--- src/rtl/multi_timer_regs_if.sv ---
// Register bus and interrupt bundle between the AXI4-Lite front end, the
// timer bank and the interrupt controller.
interface multi_timer_regs_if #(
   parameter int AW  = 8,
   parameter int DW  = 32,
   parameter int NCH = 4
);
   logic [AW-1:0]  wr_addr;
   logic [DW-1:0]  wr_data;
   logic           wr_en;
   logic           wr_ready;
   logic [AW-1:0]  rd_addr;
   logic           rd_en;
   logic [DW-1:0]  rd_data;
   logic           rd_valid;
   logic           irq;
   logic [NCH-1:0] irq_vec;

   modport master (
      output wr_addr, wr_data, wr_en, rd_addr, rd_en,
      input  wr_ready, rd_data, rd_valid, irq, irq_vec
   );

   modport slave (
      input  wr_addr, wr_data, wr_en, rd_addr, rd_en,
      output wr_ready, rd_data, rd_valid, irq, irq_vec
   );
endinterface

--- src/rtl/multi_timer_regs.sv ---
// NCH independent 32-bit down-counting timers behind one register map.
// Define TIMER_PRESCALER_EN to build the shared tick prescaler; otherwise the timers tick every cycle.
module multi_timer_regs #(
   parameter int NCH = 4,
   parameter int AW  = 8,
   parameter int DW  = 32
) (
   input logic               clk,
   input logic               rstn,
   multi_timer_regs_if.slave bus
);
   localparam int CW = AW - 4;
   localparam logic [AW-1:0] A_STAT = AW'(32'hF0);
   localparam logic [AW-1:0] A_IEN  = AW'(32'hF4);
   localparam logic [AW-1:0] A_PRE  = AW'(32'hF8);
   localparam logic [DW-1:0] UNMAPPED = 32'hDEAD_BEEF;

   logic [NCH-1:0] en_q, en_d, per_q, per_d, stat_q, stat_d, ien_q, ien_d, fire;
   logic [DW-1:0]  load_q [NCH];
   logic [DW-1:0]  load_d [NCH];
   logic [DW-1:0]  cnt_q  [NCH];
   logic [DW-1:0]  cnt_d  [NCH];
   logic [DW-1:0]  rd_data_q, rd_mux, pre_rd;
   logic           rd_valid_q;
   logic           tick;
   logic [CW-1:0]  wr_ch, rd_ch;
   logic [3:0]     wr_off, rd_off;
   logic           wr_ch_hit, rd_ch_hit;

   assign wr_ch     = bus.wr_addr[AW-1:4];
   assign wr_off    = bus.wr_addr[3:0];
   assign rd_ch     = bus.rd_addr[AW-1:4];
   assign rd_off    = bus.rd_addr[3:0];
   assign wr_ch_hit = wr_ch < CW'(NCH);
   assign rd_ch_hit = rd_ch < CW'(NCH);

`ifdef TIMER_PRESCALER_EN
   logic [15:0] pre_q, pre_d, pcnt_q, pcnt_d;
   logic        pre_wr;

   assign pre_wr = bus.wr_en && (bus.wr_addr == A_PRE);
   assign tick   = (pcnt_q == pre_q);
   assign pre_rd = {{(DW-16){1'b0}}, pre_q};

   always_comb begin
      pre_d  = pre_q;
      pcnt_d = tick ? 16'd0 : pcnt_q + 16'd1;
      if (pre_wr) begin
         pre_d  = bus.wr_data[15:0];
         pcnt_d = 16'd0;
      end
   end

   always_ff @(posedge clk or negedge rstn) begin
      if (!rstn) begin
         pre_q  <= '0;
         pcnt_q <= '0;
      end else begin
         pre_q  <= pre_d;
         pcnt_q <= pcnt_d;
      end
   end
`else
   assign tick   = 1'b1;
   assign pre_rd = '0;
`endif

   // Tick processing uses pre-edge state; a CTRL/LOAD write then overrides it.
   always_comb begin
      en_d  = en_q;
      per_d = per_q;
      fire  = '0;
      ien_d = ien_q;
      for (int c = 0; c < NCH; c++) begin
         load_d[c] = load_q[c];
         cnt_d[c]  = cnt_q[c];
         if (tick && en_q[c]) begin
            if (cnt_q[c] == '0) begin
               fire[c] = 1'b1;
               if (per_q[c]) cnt_d[c] = load_q[c];
               else          en_d[c]  = 1'b0;
            end else begin
               cnt_d[c] = cnt_q[c] - DW'(1);
            end
         end
         if (bus.wr_en && wr_ch_hit && (wr_ch == CW'(c))) begin
            if (wr_off == 4'h0) begin
               if (bus.wr_data[0] && !en_q[c]) cnt_d[c] = load_q[c];
               en_d[c]  = bus.wr_data[0];
               per_d[c] = bus.wr_data[1];
            end else if (wr_off == 4'h4) begin
               load_d[c] = bus.wr_data;
            end
         end
      end
      stat_d = stat_q;
      if (bus.wr_en && (bus.wr_addr == A_STAT)) stat_d = stat_q & ~bus.wr_data[NCH-1:0];
      stat_d = stat_d | fire;
      if (bus.wr_en && (bus.wr_addr == A_IEN)) ien_d = bus.wr_data[NCH-1:0];
   end

   always_comb begin
      rd_mux = UNMAPPED;
      if (rd_ch_hit) begin
         for (int c = 0; c < NCH; c++) begin
            if (rd_ch == CW'(c)) begin
               case (rd_off)
                  4'h0:    rd_mux = {{(DW-2){1'b0}}, per_q[c], en_q[c]};
                  4'h4:    rd_mux = load_q[c];
                  4'h8:    rd_mux = cnt_q[c];
                  4'hC:    rd_mux = '0;
                  default: rd_mux = UNMAPPED;
               endcase
            end
         end
      end else begin
         case (bus.rd_addr)
            A_STAT:  rd_mux = {{(DW-NCH){1'b0}}, stat_q};
            A_IEN:   rd_mux = {{(DW-NCH){1'b0}}, ien_q};
            A_PRE:   rd_mux = pre_rd;
            default: rd_mux = UNMAPPED;
         endcase
      end
   end

   always_ff @(posedge clk or negedge rstn) begin
      if (!rstn) begin
         en_q       <= '0;
         per_q      <= '0;
         stat_q     <= '0;
         ien_q      <= '0;
         rd_data_q  <= '0;
         rd_valid_q <= 1'b0;
         for (int c = 0; c < NCH; c++) begin
            load_q[c] <= '0;
            cnt_q[c]  <= '0;
         end
      end else begin
         en_q       <= en_d;
         per_q      <= per_d;
         stat_q     <= stat_d;
         ien_q      <= ien_d;
         rd_valid_q <= bus.rd_en;
         if (bus.rd_en) rd_data_q <= rd_mux;
         for (int c = 0; c < NCH; c++) begin
            load_q[c] <= load_d[c];
            cnt_q[c]  <= cnt_d[c];
         end
      end
   end

   assign bus.wr_ready = 1'b1;
   assign bus.rd_data  = rd_data_q;
   assign bus.rd_valid = rd_valid_q;
   assign bus.irq_vec  = stat_q & ien_q;
   assign bus.irq      = |(stat_q & ien_q);
endmodule

--- src/flat_wrapper.sv ---
// flat-port wrapper written by rule: the top's interface ports become plain ports
module multi_timer_regs_flat 
#(
   parameter int NCH = 4,
   parameter int AW  = 8,
   parameter int DW  = 32
)
  (clk, rstn, bus_wr_addr, bus_wr_data, bus_wr_en, bus_rd_addr, bus_rd_en, bus_wr_ready, bus_rd_data, bus_rd_valid, bus_irq, bus_irq_vec);
  multi_timer_regs_if #(.AW(AW), .DW(DW), .NCH(NCH)) bus_i ();
  input logic clk;
  input logic rstn;
  input wire logic [$bits(bus_i.wr_addr)-1:0] bus_wr_addr;
  input wire logic [$bits(bus_i.wr_data)-1:0] bus_wr_data;
  input wire logic [$bits(bus_i.wr_en)-1:0] bus_wr_en;
  input wire logic [$bits(bus_i.rd_addr)-1:0] bus_rd_addr;
  input wire logic [$bits(bus_i.rd_en)-1:0] bus_rd_en;
  output wire logic [$bits(bus_i.wr_ready)-1:0] bus_wr_ready;
  output wire logic [$bits(bus_i.rd_data)-1:0] bus_rd_data;
  output wire logic [$bits(bus_i.rd_valid)-1:0] bus_rd_valid;
  output wire logic [$bits(bus_i.irq)-1:0] bus_irq;
  output wire logic [$bits(bus_i.irq_vec)-1:0] bus_irq_vec;
  assign bus_i.wr_addr = bus_wr_addr;
  assign bus_i.wr_data = bus_wr_data;
  assign bus_i.wr_en = bus_wr_en;
  assign bus_i.rd_addr = bus_rd_addr;
  assign bus_i.rd_en = bus_rd_en;
  assign bus_wr_ready = bus_i.wr_ready;
  assign bus_rd_data = bus_i.rd_data;
  assign bus_rd_valid = bus_i.rd_valid;
  assign bus_irq = bus_i.irq;
  assign bus_irq_vec = bus_i.irq_vec;
  multi_timer_regs #(.NCH(NCH), .AW(AW), .DW(DW)) u_core (.clk(clk), .rstn(rstn), .bus(bus_i));
endmodule
--- config.mk ---
export PLATFORM = ihp-sg13g2
export DESIGN_NAME = multi_timer_regs_flat
export DESIGN_NICKNAME = d
export VERILOG_FILES = /design/src/rtl/multi_timer_regs_if.sv /design/src/rtl/multi_timer_regs.sv /design/src/flat_wrapper.sv
export SDC_FILE = /design/constraint.sdc
export NUM_CORES = 1
export LEC_CHECK = 0
export BUFFER_PORTS_ARGS = -buffer_cell sg13g2_buf_2
export CELL_PAD_IN_SITES_DETAIL_PLACEMENT = 1
export CELL_PAD_IN_SITES_GLOBAL_PLACEMENT = 1
export CORE_ASPECT_RATIO = 1.4
export CORE_MARGIN = 24
export CORE_UTILIZATION = 45
export DETAILED_ROUTE_END_ITERATION = 16
export MAX_ROUTING_LAYER = Metal4
export PLACE_DENSITY_LB_ADDON = 0.1
export SYNTH_ARGS = -nofsm -noshare
export SYNTH_HDL_FRONTEND = slang
export SYNTH_SLANG_ARGS = --single-unit
--- constraint.sdc ---
create_clock -name clk -period 1.6 [get_ports clk]
set_input_delay 0.32 -clock clk [delete_from_list [all_inputs] [get_ports clk]]
set_output_delay 0.32 -clock clk [all_outputs]
set_load 0.02 [all_outputs]
# Yosys cells after proc, flatten, opt, wreduce, memory -nomap -nowiden
# Cells that the tools add are included.
# totals
reg_bits,305
latchBits,0
ram_bits,0
rom_bits,0
output_inout_bits,39
word_cells,138
mem_count,0
# op_classes
n_addsub,4
mul,0
div,0
order_cmp,2
eq_ne,15
shifts,0
muxes,63
n_bitwise,5
reduce_logical,32
# ops
operator,count
$mux 32,29
$pmux 32 s4,4
$logic_not 32->1,4
$sub 32x1->32 const B,4
$pmux 32 s3,1
$eq 8x8->1 const B,5
$mux 1,28
$eq 4x2->1 const B,4
$logic_not 4->1,4
$reduce_and 3->1,4
$logic_and 1x1->1,11
$and 4x4->4,2
$eq 4x1->1 const B,2
$eq 4x3->1 const B,2
$eq 4x4->1 const B,2
$lt 4x3->1 const B,2
$reduce_and 2->1,4
$logic_not 1->1,4
$mux 4,1
$not 4->4,1
$or 4x4->4,1
$reduce_or 4->1,1
$not 1->1,1

# Longest topological paths before layout
# Gate-level depths: netlist of the first run.
# depth
word_depth,7
ltp_mapped,12
ltp_nobuf,6

# Worst setup path after synthesis of the first run
# OpenSTA, ideal clock, no wires.
# synth_timing
path_kind,input -> register
startpoint,in bus_wr_data[0]
endpoint,reg u_core.cnt_q[13] (netlist bit)
setup_ns,0.138
arrival_ns,1.451
required_time_ns,1.462
slack_ns,0.010
stages,10
n_path_buf,4
cell_sequence,buf_1 > nor2b_1 > nand4_1 > buf_1 > or2_1 > buf_1 > buf_1 > mux2_1 > nor2_1 > a221oi_1
# synth_lines
element,line,text
from (decl),flat_wrapper.sv:13,input wire logic [$bits(bus_i.wr_data)-1:0] bus_wr_data;
"to (signal, indexed assignment)",multi_timer_regs.sv:147,cnt_q[c] <= cnt_d[c];
to (decl),multi_timer_regs.sv:21,logic [DW-1:0] cnt_q [NCH];

==> results of run 1 <==
==> kinds of logic after synthesis <==
group           Yosys count
buf+inv                 389
flops                   305
compound gates          557
xor+xnor                 14
mux                     250
other cells               1
simple gates            726
==> layout make-up <==
class / instances / area share, %
multi-input cells: 1547 / 41.94
flip-flops and latches: 305 / 36.51
inverters: 66 / 0.8775
repair buffers: 659 / 15.10
clock inverters: 1 / 0.01330
clock buffers: 50 / 5.540
tie cells: 1 / 0.01773
==> synthesized netlist by cell type, drive strengths merged <==
library cell,count,area (um^2)
or2,18,163.3
nand3b,6,76.20
xor2,9,130.6
nand4,20,217.7
o21ai,166,1506
tiehi,1,7.258
dfrbpq,305,14940
nor2b,33,299.4
a221oi,96,1393
and3,10,127.0
and4,8,116.1
nand3,37,335.7
nor3,93,843.7
nand2,128,932.6
mux2,250,4536
nor2,210,1524
a22oi,115,1248
xnor2,5,72.58
inv,66,359.3
nand2b,47,426.4
a21o,22,279.4
buf,323,2462
a21oi,158,1433
and2,37,335.7
or4,18,261.3
nor4,44,577.0
or3,17,215.9
==> through the flow <==
step	hold slack, ps	cell area, um^2	utilization (%)	setup slack (ps)
global placement	286.6	38320	50.23	-221.4
CTS	150.9	40650	53.27	23.58
finish	195.7	40940	53.65	35.73
detailed placement	286.8	38340	50.24	-228.1
global route	150.0	40940	53.65	-81.21
floorplan	270.9	34830	-	10.44
==> worst min path at each step <==
| stage | end | slack [ps] | cells after the start |
|---|---|---|---|
| finish | u_core.bus.rd_valid | 200 | 1 |
| detailed placement | u_core.bus.rd_data[8] | 290 | 2 |
| global placement | u_core.bus.rd_data[5] | 290 | 2 |
| floorplan | u_core.ien_q[0] | 270 | 2 |
| global route | u_core.bus.rd_valid | 150 | 1 |
| CTS | u_core.bus.rd_valid | 150 | 1 |
==> placed cells by master (no fill, tap or decap), drive strengths merged <==
master  synthesis  layout
xor2            9       9
nor4           44      44
nand3b          6       6
a22oi         115     115
or3            17      17
and2           37      37
dfrbpq        305     305
or4            18      18
inv            66      67
nand2         128     128
a221oi         96      96
xnor2           5       5
tiehi           1       1
nand3          37      37
nand2b         47      47
nor2b          33      33
buf           323     709
nor3           93      93
nand4          20      20
o21ai         166     166
and3           10      10
mux2          250     250
nor2          210     210
or2            18      18
a21oi         158     158
and4            8       8
a21o           22      22
==> state kept, by name, indices dropped and copies added (netlist names) <==
| signal | count |
|---|---|
| u_core.cnt_q | 128 |
| u_core.load_q | 128 |
| u_core.ien_q | 4 |
| u_core.bus.rd_valid | 1 |
| u_core.per_q | 4 |
| u_core.bus.rd_data | 32 |
| u_core.en_q | 4 |
| u_core.stat_q | 4 |
==> worst max-delay path, cell delays in order (launching register included) <==
cell and delay [ps]:
dfrbpq_2 190, nor4_2 140, buf_2 130, nand4_1 140, buf_4 130, nor4_2 140, buf_8 140, nand2_2 90
buf_4 120, buf_8 80, a21oi_1 100, nor3_1 60
==> layer usage <==
layer | share of wire (%) | vias up | global-route usage [%]
Metal4 | 10 | 0 | 2.212
Metal3 | 40 | 1081 | 19.74
Metal2 | 50 | 9714 | 36.31
Metal5 | 0 | - | -
Metal1 | - | 8986 | -
==> repair_timing <==
item                                    CTS  global route
pin swaps                                 3            11
gates resized for setup                   3            36
endpoints found under the setup margin   17            68
setup buffers                             4            13
==> power by group through the flow <==
stage	registers (uW)	clock network [uW]	logic [uW]
after CTS	12700	7000	5070
after global routing	12800	7300	5590
after global placement	12700	0	4870
after detailed placement	12700	0	5030
final	12700	7020	5200
after floorplan	12300	0	3370
==> reports/qor.csv, run 1 <==
stage;metric;value;unit
logic_synthesis;syn_area;0.03483;mm^2
timing;fmax;639.3;MHz
timing;grt_setup_unrepaired;yes;
cells_and_area;insertedDiodeCount;0;
clock_tree;cts_tree;built;
logic_synthesis;ys_seq_elements;305;
clock_tree;clk_pin_slew_worst_paths;20;ps
cells_and_area;fillers;5112;
critical_path;rr_worst_depth;11;
cells_and_area;nets;2680;
global_route;overflow;0;
floorplanning;taps;0;
power;power.switching_fraction;25.40;%
cells_and_area;syn_to_final_growth;17.55;%
power;power;24930;uW
clock_tree;clock_sinks;305;
cells_and_area;multi_input_area;0.01717;mm^2
hold_path;hold_class;primary input to register;
floorplanning;fp.dieH;377.2;um
global_route;grtUsageTotal;19.44;%
critical_path;worstPathMaxFanout;6;
cells_and_area;drive_above_1_share;13.50;%
clock_tree;root_buffer;buf_16;
floorplanning;die-area;0.1068;mm^2
critical_path;arrival;1720;ps
timing;tightest_slew;328.2;ps
power;leakage;2.221;uW
critical_path;r2r_end;u_core.cnt_q[41];
timing;finalCriticalPeriod;1564;ps
logic_synthesis;muxShareOfSynthArea;13.03;%
timing;finalSetupViolations;0;
timing;finalHoldViolations;0;
floorplanning;start_util;45.64;%
place;hpwlAfterDp;95190;um
timing;fin_tns_setup;0;ps
clock_tree;cts_buffer_depth;3;
power;power_density;608.8;mW/mm^2
power;pwr-share-comb;20.9;%
global_route;grt_max_degree;9;
timing;fin_crit_sh;97.77;%
place;gp_congestion;0.7423;
logic_synthesis;yosysSeqAreaShare;42.91;%
floorplanning;pin_count;91;
timing;skew;6.255;ps
routing;drc_errors;0;
routing;drt_first_pass_iters;5;
clock_tree;cts_hold_buf;0;
timing;drv_fanout;0;
critical_path;criticalPathCategory;register to register;
logic_synthesis;syn_inst;2242;
critical_path;r2r-start;u_core.cnt_q[32];
place;port_buffers;89;
routing;route.metal4.wl;11890;um
floorplanning;core_area;0.07630;mm^2
job;drv_cap;0;
routing;avgRoutedWirePerCell;44.92;um
cells_and_area;final_cells;2629;
power;vdd_drop_max;31.28;mV
logic_synthesis;synth-simple-area-share;18.53;%
timing;slew_viol_final;0;
routing;drt.antenna.violating_nets;0;
critical_path;critPathRequiredTime;1760;ps
routing;dr_wl_metal3;47170;um
clock_tree;clk_latency;280;ps
routing;drt-initial-drc-count;1692;
floorplanning;die_w;283.1;um
logic_synthesis;synth_compound_area_share;16.83;%
global_route;grt_pass1_vias;19250;
critical_path;critPathCaptureType;register;
routing;wl_metal2;59030;um
clock_tree;htreeDepth;3;
clock_tree;cts_buffers;48;
critical_path;cp-startpoint;u_core.cnt_q[32];
power;clockPowerShare;28.1;%
logic_synthesis;synth_cell_types;31;
global_route;grt_pass1_wl;165800;um
logic_synthesis;synth_nets;2294;
logic_synthesis;synth_comb_area_leader;simple AND/OR/NAND/NOR gates;
cells_and_area;seqCellArea;0.01495;mm^2
routing;routed_wl;118100;um
timing;slew_headroom;86.91;%
floorplanning;num_rows;86;
routing;vias;19780;
power;power.internal;18590;uW
critical_path;start_kind;register;
logic_synthesis;syn_area_per_cell;15.53;um^2
place;post-place-cells;2561;
power;power.switching;6331;uW
critical_path;r2r_slack;40;ps
global_route;antenna_found_initial;0;
logic_synthesis;synth-xor-area-share;0.5836;%
run_status;status;finished, final reports clean;
power;seqPwrFrac;51.0;%
routing;vias_per_cell;7.524;
logic_synthesis;yosys_warnings;1;
hold_path;hp-start;bus_rd_en;
critical_path;endpoint;u_core.cnt_q[41];
Power figures use the tool's default switching activity.
==> run 2: changes to the inputs <==
==> constraint.sdc (replaced) <==
create_clock -name clk -period 1.4 [get_ports clk]
set_input_delay 0.28 -clock clk [delete_from_list [all_inputs] [get_ports clk]]
set_output_delay 0.28 -clock clk [all_outputs]
set_load 0.005 [all_outputs]
==> reports/qor.csv, run 2 (same netlist as run 1, synthesis figures left out) <==
stage;metric;value;unit;change
timing;slew_headroom;82.26;%;-4.7 points
timing;slew_viol_final;0;;unchanged
cells_and_area;syn_to_final_growth;25.75;%;
power;leakage;2.068;uW;-6.9%
clock_tree;root_buffer;buf_16;;
routing;drt_first_pass_iters;5;;unchanged
routing;vias_per_cell;7.448;;-1.0%
timing;grt_setup_unrepaired;yes;;
power;power.internal;21490;uW;+16%
clock_tree;cts_buffer_depth;3;;unchanged
clock_tree;cts_buffers;48;;unchanged
job;drv_cap;0;;unchanged
timing;setup_ws;-196.5;ps;-232.2 ps
cells_and_area;fin_util;57.39;%;+3.7 points
floorplanning;die-area;0.1068;mm^2;unchanged
clock_tree;clk_latency;280;ps;about the same
routing;route.metal4.wl;10650;um;-10%
power;power.switching;7228;uW;+14%
power;power;28720;uW;+15%
global_route;grt_max_degree;9;;unchanged
cells_and_area;nets;2828;;+5.5%
timing;drv_fanout;0;;unchanged
routing;dr_wl_metal3;48710;um;+3.3%
cells_and_area;drive_above_1_share;19.59;%;+6.1 points
floorplanning;pin_count;91;;unchanged
place;hpwlAfterDp;96670;um;+1.6%
cells_and_area;insertedDiodeCount;0;;unchanged
timing;fmax;626.4;MHz;-2.0%
clock_tree;htreeDepth;3;;unchanged
global_route;antenna_found_initial;0;;unchanged
clock_tree;cts_hold_buf;0;;unchanged
timing;skew;8.375;ps;+2.119 ps
routing;topRoutingLayerUsed;Metal4;;
floorplanning;start_util;45.64;%;unchanged
floorplanning;taps;0;;unchanged
routing;drt.antenna.violating_nets;0;;unchanged
routing;avgRoutedWirePerCell;43.85;um;-2.4%
cells_and_area;final_common_cell;buf_1;;
timing;finalSetupViolations;91;;+91
critical_path;arrival;1760;ps;+40 ps
power;pwr-share-comb;21.6;%;+0.7 points
routing;drc_errors;0;;unchanged
critical_path;critPathCaptureType;register;;
critical_path;critPathRequiredTime;1560;ps;-200 ps
global_route;grt_pass1_wl;170200;um;+2.7%
timing;finalCriticalPeriod;1596;ps;+32.22 ps
critical_path;start_kind;register;;
run_status;violations;negative setup slack;;
timing;fin_crit_sh;114.0;%;+16 points
critical_path;worstPathMaxFanout;4;;-2
power;clockPowerShare;28.1;%;about the same
floorplanning;num_rows;86;;unchanged
floorplanning;core_area;0.07630;mm^2;unchanged
place;port_buffers;89;;unchanged
hold_path;hold_class;primary input to register;;
routing;wl_metal2;62400;um;+5.7%
power;seqPwrFrac;50.4;%;-0.6 points
floorplanning;die_w;283.1;um;unchanged
routing;vias;20680;;+4.6%
clock_tree;clk_pin_slew_worst_paths;20;ps;about the same
routing;routed_wl;121800;um;+3.1%
place;gp_congestion;0.7044;;-5.1%
clock_tree;cts_tree;built;;
run_status;status;finished, violations left;;
timing;tightest_slew;444.9;ps;+116.7 ps
power;power.switching_fraction;25.17;%;-0.23 points
power;power_density;655.8;mW/mm^2;+7.7%
global_route;grt_pass1_vias;19770;;+2.7%
clock_tree;clock_sinks;305;;unchanged
routing;drt-initial-drc-count;1771;;+4.7%
floorplanning;fp.dieH;377.2;um;unchanged
critical_path;criticalPathCategory;register to register;;
timing;finalHoldViolations;0;;unchanged
global_route;overflow;0;;unchanged
global_route;grtUsageTotal;19.89;%;+0.45 points
cells_and_area;layout_common_cells;buf_1, dfrbpq_1, mux2_1, buf_2, nor2_1;;
power;vdd_drop_max;9.617;mV;-69%
run 2: worst max-delay path: stages, from the launching register on:
cell and delay, ps:
dfrbpq_2 190, nor4_2 260, buf_2 150, and3_2 150, nand4_1 130, buf_2 150
o21ai_1 200, a22oi_1 120, mux2_1 130
run 2: worst paths after layout:
check / startpoint / end / slack, ps / cells past startpoint
setup / recovery: u_core.cnt_q[96] / u_core.cnt_q[121] / -200 / 8
hold / removal: bus_wr_data[1] / u_core.load_q[65] / 250 / 3
setup reg to reg: u_core.cnt_q[96] / u_core.cnt_q[121] / -200 / 8
hold reg to reg: u_core.ien_q[0] / u_core.ien_q[0] / 310 / 2
max in group asynchronous: rstn / u_core.cnt_q[123] / 430 / 5
min in group asynchronous: rstn / u_core.cnt_q[71] / 300 / 2
run 2: final cells by class:
class                      count  area, um^2
fill                        5006       32510
tie                            1       7.258
sequential                   305       14960
multi-input combinational   1547       17800
clock inverter                 1       5.443
clock buffer                  50        2268
timing repair buffer         807        8401
inverter                      66       359.3
run 2: per-stage QoR:
stage	setup WS, ps	setup TNS (ps)	cell area, um^2	std cells	hold slack (ps)
finish	-196.5	-7447	43790	2777	246.7
global route	-265.2	-14400	43790	2777	204.7
CTS	-120.1	-4267	42840	2740	201.3
detailed placement	-1072	-52660	39500	2660	294.4
global placement	-389.7	-33160	39460	2654	286.1
floorplan	-56.70	-145.4	35180	2242	270.9
run 2: power by group through the flow:
stage	Sequential [uW]	Combinational [uW]	Clock, uW
final	14500	6200	8060
after global routing	14600	6690	8310
after CTS	14400	5920	8020
after detailed placement	14500	5770	0
after global placement	14500	5580	0
after floorplan	14100	3980	0
run 2: repair_timing:
item	in CTS	in global routing
pin swaps	69	92
resized for setup	126	113
setup buffers	34	40
endpoints found under the setup margin	147	157
run 2: metal layers:
metal / track usage [%] / vias up
Metal2: 37.78 / 10250
Metal1: - / 9291
Metal5: - / -
Metal3: 20.11 / 1138
Metal4: 1.727 / 0
